==> config.mk <==
export PLATFORM = ihp-sg13g2
export DESIGN_NAME = cfeb_link_sync
export DESIGN_NICKNAME = d
export VERILOG_FILES = /design/src/rtl/cfeb_sync_pkg.sv /design/src/rtl/sat_counter.sv /design/src/rtl/cfeb_link_sync.sv
export SDC_FILE = /design/constraint.sdc
export NUM_CORES = 1
export LEC_CHECK = 0
export ABC_CLOCK_PERIOD_IN_PS = 3040
export BUFFER_PORTS_ARGS = -buffer_cell sg13g2_buf_2
export CAP_MARGIN = 5
export CORE_ASPECT_RATIO = 1.75
export CORE_UTILIZATION = 31
export DETAILED_ROUTE_END_ITERATION = 7
export RECOVER_POWER = 100
export SYNTH_ARGS = -nofsm -noshare
export SYNTH_HDL_FRONTEND = slang
export SYNTH_HIERARCHICAL = 1
export SYNTH_SLANG_ARGS = --single-unit
==> constraint.sdc <==
create_clock -name clock -period 3.04 [get_ports clock]
set_input_delay 0.608 -clock clock [delete_from_list [all_inputs] [get_ports clock]]
set_output_delay 0.608 -clock clock [all_outputs]
set_load 0.03 [all_outputs]
==> src/rtl/cfeb_sync_pkg.sv <==
// Shared definitions for CFEB fiber link synchronisation: state encoding and
// the K-characters used as frame separators and FC markers.
package cfeb_sync_pkg;

   typedef enum logic [1:0] {
      ST_DISABLED    = 2'd0,
      ST_HUNT        = 2'd1,
      ST_LOCKED      = 2'd2,
      ST_RESYNC_WAIT = 2'd3
   } link_state_t;

   localparam logic [7:0] K_IDLE = 8'hBC;
   localparam logic [7:0] K_MARK = 8'hFC;

   function automatic logic is_clean_frame(input logic strobe, input logic [7:0] kchar,
                                           input logic err);
      return strobe && ((kchar == K_IDLE) || (kchar == K_MARK)) && !err;
   endfunction

endpackage

==> src/rtl/sat_counter.sv <==
// Up-counter with programmable increment that sticks at all-ones instead of
// wrapping; clear is synchronous and wins over increment.
module sat_counter #(
   parameter int WIDTH = 16,
   parameter int INC   = 1
) (
   input  logic             clock,
   input  logic             clear,
   input  logic             inc_en,
   output logic [WIDTH-1:0] count
);

   logic [WIDTH:0] sum;

   assign sum = {1'b0, count} + (WIDTH+1)'(INC);

   always_ff @(posedge clock) begin
      if (clear)
         count <= '0;
      else if (inc_en)
         count <= sum[WIDTH] ? {WIDTH{1'b1}} : sum[WIDTH-1:0];
   end

endmodule

==> src/rtl/cfeb_link_sync.sv <==
// Per-fiber CFEB link alignment: hunts for clean frames, tracks FC markers
// after a TTC resync, and accumulates bad-frame / marker errors.
module cfeb_link_sync
   import cfeb_sync_pkg::*;
#(
   parameter int GOOD_FRAMES   = 32,
   parameter int BAD_FRAMES    = 4,
   parameter int MARKER_PERIOD = 128
) (
   input  logic        clock,
   input  logic        global_reset,
   input  logic        ttc_resync,
   input  logic        fiber_enable,
   input  logic        rx_pll_lock,
   input  logic        rx_frame_strobe,
   input  logic [7:0]  rx_kchar,
   input  logic        rx_err,
   output logic        link_good,
   output logic        sync_done,
   output logic [7:0]  kchar_out,
   output logic        marker_err,
   output logic [15:0] err_count,
   output link_state_t state_dbg
);

   localparam int GW = $clog2(GOOD_FRAMES + 1);
   localparam int BW = $clog2(BAD_FRAMES + 1);
   localparam int FW = (MARKER_PERIOD > 1) ? $clog2(MARKER_PERIOD) : 1;
   localparam logic [GW-1:0] GOOD_LAST  = GW'(GOOD_FRAMES - 1);
   localparam logic [BW-1:0] BAD_LAST   = BW'(BAD_FRAMES - 1);
   localparam logic [FW-1:0] FRAME_LAST = FW'(MARKER_PERIOD - 1);

   link_state_t   state_q, state_d;
   logic [GW-1:0] good_q, good_d;
   logic [BW-1:0] bad_q, bad_d;
   logic [FW-1:0] frame_q, frame_d;
   logic          merr_d, bad_frame, frame_clean, is_mark;

   assign frame_clean = is_clean_frame(rx_frame_strobe, rx_kchar, rx_err);
   assign is_mark     = (rx_kchar == K_MARK);
   assign state_dbg   = state_q;

   always_comb begin
      state_d   = state_q;
      good_d    = good_q;
      bad_d     = bad_q;
      frame_d   = frame_q;
      merr_d    = 1'b0;
      bad_frame = 1'b0;
      if (!fiber_enable) begin
         state_d = ST_DISABLED;
         good_d  = '0;
         bad_d   = '0;
         frame_d = '0;
      end else if ((state_q == ST_DISABLED) || !rx_pll_lock) begin
         state_d = ST_HUNT;
         good_d  = '0;
         bad_d   = '0;
         frame_d = '0;
      end else begin
         bad_frame = rx_frame_strobe && !frame_clean;
         case (state_q)
            ST_HUNT: begin
               if (frame_clean) begin
                  if (good_q == GOOD_LAST) begin
                     state_d = ST_RESYNC_WAIT;
                     good_d  = '0;
                     bad_d   = '0;
                  end else begin
                     good_d = good_q + GW'(1);
                  end
               end else if (rx_frame_strobe) begin
                  good_d = '0;
               end
            end
            ST_LOCKED, ST_RESYNC_WAIT: begin
               if (rx_frame_strobe)
                  bad_d = frame_clean ? '0 : bad_q + BW'(1);
               // A resync in the same cycle as a frame skips marker checking for it.
               if (state_q == ST_LOCKED) begin
                  if (ttc_resync) begin
                     state_d = ST_RESYNC_WAIT;
                  end else if (rx_frame_strobe) begin
                     if (frame_q == FRAME_LAST) begin
                        merr_d  = !is_mark;
                        frame_d = '0;
                     end else if (is_mark) begin
                        merr_d  = 1'b1;
                        frame_d = '0;
                     end else begin
                        frame_d = frame_q + FW'(1);
                     end
                  end
               end else if (!ttc_resync && frame_clean && is_mark) begin
                  state_d = ST_LOCKED;
                  frame_d = '0;
               end
               if (bad_frame && (bad_q == BAD_LAST)) begin
                  state_d = ST_HUNT;
                  good_d  = '0;
                  bad_d   = '0;
                  frame_d = '0;
               end
            end
            default: ;
         endcase
      end
   end

   always_ff @(posedge clock) begin
      if (global_reset) begin
         state_q    <= fiber_enable ? ST_HUNT : ST_DISABLED;
         good_q     <= '0;
         bad_q      <= '0;
         frame_q    <= '0;
         link_good  <= 1'b0;
         sync_done  <= !fiber_enable;
         kchar_out  <= 8'h00;
         marker_err <= 1'b0;
      end else begin
         state_q    <= state_d;
         good_q     <= good_d;
         bad_q      <= bad_d;
         frame_q    <= frame_d;
         link_good  <= (state_d == ST_LOCKED) || (state_d == ST_RESYNC_WAIT);
         sync_done  <= (state_d == ST_DISABLED) || (state_d == ST_LOCKED);
         marker_err <= merr_d;
         if (rx_frame_strobe)
            kchar_out <= rx_kchar;
      end
   end

   sat_counter #(.WIDTH(16), .INC(1)) u_err_count (
      .clock  (clock),
      .clear  (global_reset || !fiber_enable),
      .inc_en (bad_frame || merr_d),
      .count  (err_count)
   );

endmodule

==> flow_metrics.tcl, run 1 <==
set metrics [dict create \
    yosys.area.top_type "dfrbpq_1" \
    ant_nets 0 \
    cts_buffers 9 \
    final_cell_mix "dfrbpq_1 (44), tiehi (44), buf_1 (42)" \
    antenna_found_initial 0 \
    netlist-cell-type-count 29 \
    metal4_usage_pct 0.0199 \
    final_cells 375 \
    grtUsageTotal_pct 5.27 \
    crit_buf_inv 2 \
    synth-simple-area-share_pct 27.3 \
    r2r_end "u_err_count/count[14]" \
    via_per_inst 5.80 \
    finalClockSkew_ns 0.00328 \
    grt_pass1_vias 2111 \
    wirelength_metal2_um 4970 \
    dp_slack_ns 0.547 \
    cts_buffer_depth 2 \
    metal3WireLength_um 3180 \
    hp-class "register to register" \
    r2r_start "frame_q[0]" \
    post_drt_wl_per_cell_um 22.5 \
    tightest_slew_ns 0.651 \
    fin_util_pct 38.2 \
    die_w_um 124 \
    cpMostUsedCell "or2_1" \
    vias 2174 \
    start_util_pct 32.2 \
    synth_compound_area_share_pct 13.4 \
    metal2_usage_pct 16.0 \
    cap_violations 0 \
    setup_violations 0 \
    routed_wl_um 8450 \
    yosys.area.top_type_share_pct 50.1 \
    dr.pass1.iters 4 \
    cpMaxStageDelayCell "nor4_1" \
    final_area_um2 5100 \
    max_freq_mhz 433 \
    netlist_top_cells_area "dfrbpq_1 (50%), nand2_1 (5.9%), a21oi_1 (5.5%)" \
    syn_area_um2 4300 \
    p_comb_share_pct 3.7 \
    clk_latency_ns 0.17 \
    dp.cells 362 \
    critPathKind "primary input to register" \
    cts_hold_buf 0 \
    whs_ns 0.267 \
    status "finished clean" \
    internal_power_mw 1.02 \
    metal3_usage_pct 6.41 \
    postSynthCellCount 279 \
    cts_tree "built" \
    path_depth 11 \
    ys_seq_elements 44 \
    worstRegToRegCells 11 \
    p_per_area_nw_per_um2 237 \
    end_kind "register" \
    synth_xor_area_share_pct 2.70 \
    avgSynthCellArea_um2 15.4 \
    cts_num_sinks 44 \
    reg2reg_slack_ns 0.82 \
    setup_tns_ns 0 \
    cts_setup_buffers 0 \
    p_clk_share_pct 30.7 \
    sw_frac_of_total_pct 15.3 \
    grt_pass1_wl_um 13700 \
    setup_ws_ns 0.731 \
    clkTransAtPathRegs_ns 0.03 \
    rsz0062_at_grt "false" \
    cts-resized-gates 0 \
    htreeDepth 3 \
    dp_hpwl_um 6750 \
    drive_above_1_share_pct 6.40 \
    grt_remaining_overflow 0 \
    root_buffer "buf_8" \
    crit_family "simple AND/OR/NAND/NOR gates" \
    nets 388 \
    setup.worst_path.start "rx_kchar[0]" \
    num_io_pins 44 \
    arrival_ns 2.34 \
    cp.required_ns 3.07 \
    synth_comb_area_leader "simple AND/OR/NAND/NOR gates" \
    gp_congestion 0.513 \
    maxSlewHeadroom_pct 74.0 \
    post-route-period-util_pct 75.9 \
    crit_end "u_err_count/count[14]" \
    drv_fanout 0 \
    final_hold_viol_count 0 \
    dr_wl_metal4_um 283 \
    final.min_clock_period_ns 2.31 \
    ir_worst_vdd_uv 3110 \
    top_usage_layer "Metal2" \
    drv_slew 0 \
    total_power_mw 1.21 \
    core-area_um2 13400 \
    die_area_um2 23700 \
    n_antenna_cell 0 \
    portBuffers 43 \
    cp_cell_sequence "buf_2 > or2_1 > nor4_1 > xor2_1 > nor3_1 > or2_1 > and4_1 > and2_2 > buf_1 > nand4_1 > a221oi_1" \
    seq_power_share_pct 65.6 \
    drc 0 \
    switchingPower_mw 0.185 \
    leakagePower_nw 528 \
    yosys_warnings 4 \
    synth_seq_area_share_pct 50.1 \
    fp-row-count 40 \
    dr.first_iter.drc_count 113 \
    syn_to_final_growth_pct 18.6 \
    place_area_um2 4940 \
    max_stage_delay_ns 0.29 \
    grt_max_degree 9 \
    path_max_fanout 8 \
    critPathLaunchType "primary input" \
    die_h_um 191 \
    taps 0 \
    synth_mux_area_share_pct 0 \
]
[synthesized netlist by cell type, drive strengths merged]
cell type and number:
a21o 2, a21oi 26, a221oi 3, a22oi 5, and2 7, and3 1, and4 3, buf 13
dfrbpq 44, inv 24, nand2 35, nand2b 2, nand3 24, nand3b 1, nand4 16, nor2 15
nor2b 1, nor3 10, nor4 6, o21ai 24, or2 6, or3 1, tiehi 2, xnor2 2
xor2 6
[layout make-up]
cell class	count	area [um^2]
Timing Repair Buffer	54	414
Clock buffer	9	212
Sequential cell	44	2160
Multi-Input combinational cell	196	1850
Tie cell	44	319
Inverter	24	131
Clock inverter	4	21.8
Fill cell	875	8260
[worst min path at each step]
| stage | from | cells after the start | to |
|---|---|---|---|
| after floorplan | good_q[4] | 1 | good_q[4] |
| final | good_q[4] | 1 | good_q[4] |
| after global routing | good_q[4] | 1 | good_q[4] |
| after CTS | good_q[4] | 1 | good_q[4] |
| after detailed placement | good_q[4] | 1 | good_q[4] |
| after global placement | good_q[5] | 2 | good_q[5] |
[sequential cells by signal, indices dropped and copies added (netlist names)]
register           count
u_err_count/count     16
kchar_out              8
frame_q                7
good_q                 6
bad_q                  3
link_good              1
marker_err             1
state_dbg              1
sync_done              1
[power by group through the flow]
stage                     sequential, mW  combinational [mW]  clock [mW]
final                              0.793              0.0442       0.372
after global routing               0.793              0.0500       0.411
after CTS                          0.793              0.0458       0.385
after detailed placement           0.801              0.0457           0
after global placement             0.801              0.0452           0
after floorplan                    0.806              0.0202           0
[per-layer routing]
metal   vias up  part of all wire (%)
Metal3       59                    38
Metal4        4                   3.4
Metal5        -                  0.19
Metal2      955                    59
Metal1     1156                     -
[cell families after synthesis]
family                    Yosys count
DFF                                44
xor gates and xnor gates            8
other                               2
buffers and inverters              37
AOI/OAI and AO/OA                  60
and+or+nand+nor                   128
Note: power is estimated with default switching activity, not from simulation.
==> run 2: changes to the inputs <==
--- a/config.mk
+++ b/config.mk
@@ -5,7 +5,8 @@
 export SDC_FILE = /design/constraint.sdc
 export NUM_CORES = 1
 export LEC_CHECK = 0
-export ABC_CLOCK_PERIOD_IN_PS = 3040
+export ABC_AREA = 1
+export ABC_CLOCK_PERIOD_IN_PS = 2280
 export BUFFER_PORTS_ARGS = -buffer_cell sg13g2_buf_2
 export CAP_MARGIN = 5
 export CORE_ASPECT_RATIO = 1.75
==> constraint.sdc (replaced) <==
create_clock -name clock -period 2.28 [get_ports clock]
set_input_delay 0.456 -clock clock [delete_from_list [all_inputs] [get_ports clock]]
set_output_delay 0.456 -clock clock [all_outputs]
set_load 0.03 [all_outputs]
==> run 2 against run 1 <==
Against the previous run:
- via count is 1.1% lower
- clock power grew 33%
- wire length decreased by 3.3%
- critical path type is now register to register
- largest power group unchanged
- highest routed layer is now Metal4
==> flow_metrics.tcl, run 2 <==
set metrics [dict create \
    clkTransAtPathRegs_ns 0.03 \
    wirelength_metal2_um 4870 \
    yosys.area.top_type "dfrbpq_1" \
    via_per_inst 5.30 \
    die_area_um2 23900 \
    netlist_top_cells_area "dfrbpq_1 (49%), a21oi_1 (7.9%), nand2_1 (7.3%)" \
    grt_remaining_overflow 0 \
    end_kind "register" \
    synth_seq_area_share_pct 49.4 \
    critPathKind "register to register" \
    drc 0 \
    register_area_um2 2160 \
    yosys.area.top_type_share_pct 49.4 \
    dr.pass1.iters 4 \
    grt_pass1_wl_um 13000 \
    cpMostUsedCell "nor3_2" \
    final_hold_viol_count 0 \
    grt_max_degree 9 \
    cts_buffer_depth 2 \
    cts_buffers 9 \
    tightest_slew_ns 0.231 \
    leakagePower_nw 547 \
    grt_pass1_vias 2030 \
    start_util_pct 31.5 \
    status "finished clean" \
    final.min_clock_period_ns 1.99 \
    setup_tns_ns 0 \
    final_cell_mix "nand2_1 (50), inv_1 (46), buf_1 (45)" \
    grtUsageTotal_pct 5.03 \
    core-area_um2 13800 \
    final_cells 406 \
    final_common_cell "nand2_1" \
    finalClockSkew_ns 0.00297 \
    yosys_warnings 4 \
    postSynthCellCount 302 \
    cp_cell_sequence "nand2_1 > nor3_2 > nand3_1 > o21ai_1 > nand3_1 > nand2_1 > inv_1 > nor3_2 > nand4_1 > nor3_2 > buf_1 > a21oi_1 > nand2b_1 > a21oi_1" \
    drive_above_1_share_pct 8.37 \
    cts_tree "built" \
    cts-resized-gates 0 \
    rsz0062_at_grt "false" \
    path_max_fanout 5 \
    setup_violations 0 \
    routed_wl_um 8170 \
    taps 0 \
    cap_violations 0 \
    cts_hold_buf 0 \
    hp-class "register to register" \
    syn_area_um2 4360 \
    dp_slack_ns 0.181 \
    ys_seq_elements 44 \
    syn_to_final_growth_pct 19.9 \
    drv_fanout 0 \
    fin_util_pct 37.8 \
    top_layer "Metal4" \
    synth_commonest_cells "dfrbpq_1 (44), nand2_1 (44), inv_1 (41)" \
    crit_family "simple AND/OR/NAND/NOR gates" \
    multi_input_area_um2 1850 \
    dp_hpwl_um 6590 \
    gp_congestion 0.469 \
    fp-row-count 41 \
    max_stage_delay_ns 0.21 \
    dp.cells 390 \
    nets 419 \
    die_h_um 192 \
    largest_register "u_err_count/count" \
    htreeDepth 3 \
    cp.required_ns 2.33 \
    drv_slew 0 \
    dr.first_iter.drc_count 101 \
    num_io_pins 44 \
    n_antenna_cell 0 \
    portBuffers 43 \
    root_buffer "buf_8" \
    post_drt_wl_per_cell_um 20.1 \
    maxSlewHeadroom_pct 90.8 \
    p_per_area_nw_per_um2 310 \
    arrival_ns 2.05 \
    ant_nets 0 \
    avgSynthCellArea_um2 14.4 \
    dr_wl_metal4_um 359 \
    critPathLaunchType "register" \
    cts_num_sinks 44 \
    largest_reg_flops 16 \
    synth_top_flop_cell "dfrbpq_1" \
    netlist-cell-type-count 27 \
    clk_latency_ns 0.18 \
    vias 2151 \
    metal3WireLength_um 2940 \
    top_regs "u_err_count/count x16, kchar_out x8, frame_q x7" \
    cpMaxStageDelayCell "dfrbpq_1" \
    die_w_um 125 \
    post-route-period-util_pct 87.4 \
    setup_ws_ns 0.287 \
    antenna_found_initial 0 \
    nFillCells 931 \
    total_power_mw 1.62 \
    max_freq_mhz 502 \
    ir_worst_vdd_uv 1480 \
    crit_buf_inv 2 \
]
-- run 2: cell types whose count changed after synthesis, moves of 6 or more --
cell | before | now
nand3_1 | 24 | 16
or2_1 | 6 | 0
nor2b_1 | 1 | 7
xnor2_1 | 2 | 10
nand2_1 | 35 | 44
inv_1 | 24 | 41
a21oi_1 | 26 | 38
nor2_1 | 15 | 31
o21ai_1 | 24 | 18
nand2_2 | 0 | 10
nand4_1 | 16 | 3
-- run 2: layer usage --
metal	vias up	track usage, %
Metal1	1168	-
Metal2	923	15.2
Metal3	60	6.15
Metal4	0	0
Metal5	-	0
-- run 2: worst reg2reg max path: cells and delay by family, from the launching register on --
kind	cells	stage delay [ns]
AO/OA/AOI/OAI	3	0.27
buffers and inverters	2	0.17
flip-flops	1	0.21
AND/OR/NAND/NOR	9	1.22
-- run 2: layout make-up --
cell class	count	area share, %
clock buffer	9	4.06
inverter	44	4.79
tie	44	6.10
multi-input combinational	205	35.3
timing repair buffer	56	8.15
clock inverter	4	0.416
sequential	44	41.2
-- run 2: timing repair --
item / CTS / global route
setup endpoints to repair: 0 / 1
setup buffers: 0 / 3
endpoints found under the hold margin: 0 / 0
-- run 2: power breakdown --
| part | total, mW | internal, mW | switching, mW |
|---|---|---|---|
| Combinational | 0.0650 | 0.0179 | 0.0471 |
| Sequential | 1.06 | 1.06 | 0.00395 |
| Clock | 0.495 | 0.295 | 0.200 |
-- run 2: cells by family (layout without fill, tap and decap cells) --
| family | after synthesis | after routing | share of synthesized area [%] |
|---|---|---|---|
| simple gates | 133 | 133 | 26.2 |
| compound gates | 60 | 60 | 12.9 |
| buf+inv | 51 | 113 | 7.15 |
| flops | 44 | 44 | 49.4 |
| xor+xnor | 12 | 12 | 3.99 |
| other cells | 2 | 44 | 0.333 |
-- run 2: final timing paths --
path / start / end / slack, ns / cells past startpoint
worst max-delay path: frame_q[0] / u_err_count/count[11] / 0.29 / 14
worst min-delay path: good_q[5] / good_q[5] / 0.28 / 1
worst max register to register: frame_q[0] / u_err_count/count[11] / 0.29 / 14
worst min register to register: good_q[5] / good_q[5] / 0.28 / 1
-- run 2: through the flow --
stage / hold slack [ns] / area (um^2)
floorplan: 0.257 / 4670
global placement: 0.274 / 5070
detailed placement: 0.273 / 5070
CTS: 0.281 / 5310
global route: 0.291 / 5230
finish: 0.275 / 5230
==> run 3: changes to the inputs <==
--- a/config.mk
+++ b/config.mk
@@ -10,7 +10,7 @@
 export BUFFER_PORTS_ARGS = -buffer_cell sg13g2_buf_2
 export CAP_MARGIN = 5
 export CORE_ASPECT_RATIO = 1.75
-export CORE_UTILIZATION = 31
+export CORE_UTILIZATION = 37
 export DETAILED_ROUTE_END_ITERATION = 7
 export RECOVER_POWER = 100
 export SYNTH_ARGS = -nofsm -noshare
==> run 3 against run 2 <==
Against the previous run:
- register-to-register slack is essentially flat
- worst hold slack gained 0.0070 ns
- final cell count fell by 0.99%
- critical path depth stayed put
- sequential share of layout area is 0.13 points higher
- die area shrank 13%
- sequential cell count unchanged
- highest routed layer is now Metal5
==> flow_metrics.tcl, run 3 (synthesis results as in run 2) <==
set metrics [dict create \
    status "finished clean" \
    post-route-period-util_pct 86.9 \
    antenna_found_initial 0 \
    final.min_clock_period_ns 1.98 \
    wirelength_metal2_um 4620 \
    dp_hpwl_um 6320 \
    nets 415 \
    ant_nets 0 \
    hp-class "register to register" \
    drc 0 \
    drv_fanout 0 \
    final_cell_mix "nand2_1 (49), inv_1 (46), dfrbpq_1 (44), tiehi (44)" \
    final_cells 402 \
    top_regs "u_err_count/count x16, kchar_out x8, frame_q x7" \
    worstRegToRegCells 14 \
    setup_violations 0 \
    p_per_area_nw_per_um2 311 \
    final_hold_viol_count 0 \
    cts_setup_buffers 0 \
    finalClockSkew_ns 0.00352 \
    die_h_um 179 \
    cpMostUsedCell "nand2_1" \
    cp_cell_sequence "nand2_1 > nor3_2 > nand3_1 > o21ai_1 > nand3_1 > nand2_1 > inv_1 > nor3_2 > nand4_1 > nor3_2 > nand3_1 > nand2_1 > nand2_1 > a21oi_1" \
    cp.required_ns 2.32 \
    htreeDepth 3 \
    die_area_um2 20900 \
    cts-resized-gates 0 \
    gp_congestion 0.495 \
    clkTransAtPathRegs_ns 0.03 \
    drv_slew 0 \
    dr.first_iter.drc_count 59 \
    rsz0062_at_grt "false" \
    drive_above_1_share_pct 9.45 \
    dp.cells 389 \
    via_per_inst 5.32 \
    ir_worst_vdd_uv 1930 \
    critPathLaunchType "register" \
    crit_buf_inv 1 \
    path_max_fanout 6 \
    grt_pass1_vias 2036 \
    cap_violations 0 \
    vias 2140 \
    leakagePower_nw 396 \
    hold_start "good_q[5]" \
    final_common_cell "nand2_1" \
    num_io_pins 44 \
    metal3WireLength_um 2870 \
    routed_wl_um 7770 \
    taps 0 \
    arrival_ns 2.02 \
    syn_to_final_growth_pct 19.5 \
    dr.pass1.iters 4 \
    n_antenna_cell 0 \
    setup.worst_path.start "frame_q[0]" \
    end_kind "register" \
    grt_max_degree 9 \
    fp-row-count 37 \
    cts_buffers 9 \
    grtUsageTotal_pct 5.61 \
    maxSlewHeadroom_pct 91.3 \
    critPathKind "register to register" \
    root_buffer "buf_8" \
    largest_reg_flops 16 \
    cpMaxStageDelayCell "dfrbpq_1" \
    core-area_um2 11400 \
    max_freq_mhz 505 \
    max_stage_delay_ns 0.21 \
    grt_remaining_overflow 0 \
    path_depth 14 \
    crit_family "simple AND/OR/NAND/NOR gates" \
    r2r_start "frame_q[0]" \
    whs_path_depth 1 \
    cts_num_sinks 44 \
    tightest_slew_ns 0.218 \
    metal2_usage_pct 16.5 \
    metal4_usage_pct 0 \
    setup_tns_ns 0 \
    cts_buffer_depth 2 \
    start_util_pct 38.2 \
    metal3_usage_pct 7.27 \
    cts_hold_buf 0 \
    clk_latency_ns 0.18 \
    post_drt_wl_per_cell_um 19.3 \
    grt_pass1_wl_um 12700 \
    largest_register "u_err_count/count" \
    top_usage_layer "Metal2" \
    die_w_um 117 \
    dr_wl_metal4_um 270 \
    cts_tree "built" \
    portBuffers 43 \
]
run 3: worst reg2reg max path: stages (launching register included):
cell and delay (ns):
dfrbpq_1 0.21, nand2_1 0.12, nor3_2 0.13, nand3_1 0.18, o21ai_1 0.13, nand3_1 0.12
nand2_1 0.07, inv_1 0.05, nor3_2 0.13, nand4_1 0.17, nor3_2 0.20, nand3_1 0.15
nand2_1 0.06, nand2_1 0.05, a21oi_1 0.08
run 3: final timing paths:
kind	slack [ns]	to
worst max-delay path	0.30	u_err_count/count[13]
worst min register to register	0.28	good_q[5]
worst min-delay path	0.28	good_q[5]
worst max register to register	0.30	u_err_count/count[13]
run 3: layout make-up:
type	instances	area (um^2)
clock inverter	4	21.8
inverter	44	250
fill	738	6200
tie	44	319
timing repair buffer	52	401
multi-input combinational	205	1850
clock buffer	9	212
sequential	44	2160
run 3: stage by stage:
| step | total power [mW] | hold slack, ns | area [um^2] | setup WS, ns | utilization (%) |
|---|---|---|---|---|---|
| floorplan | 1.11 | 0.257 | 4670 | 0.310 | - |
| global placement | 1.14 | 0.275 | 5060 | 0.316 | 44.4 |
| detailed placement | 1.14 | 0.278 | 5060 | 0.227 | 44.4 |
| CTS | 1.64 | 0.287 | 5300 | 0.305 | 46.4 |
| global route | 1.68 | 0.290 | 5210 | 0.0300 | 45.7 |
| finish | 1.62 | 0.282 | 5210 | 0.299 | 45.7 |
run 3: report_power, final:
part,internal (mW),switching [mW]
registers,1.06,0.00396
clock network,0.295,0.200
logic,0.0182,0.0470
total,1.37,0.251
run 3: metal layers:
layer | vias up | part of all wire (%)
Metal1 | 1163 | -
Metal2 | 922 | 59
Metal3 | 49 | 37
Metal4 | 6 | 3.5
Metal5 | - | 0.090
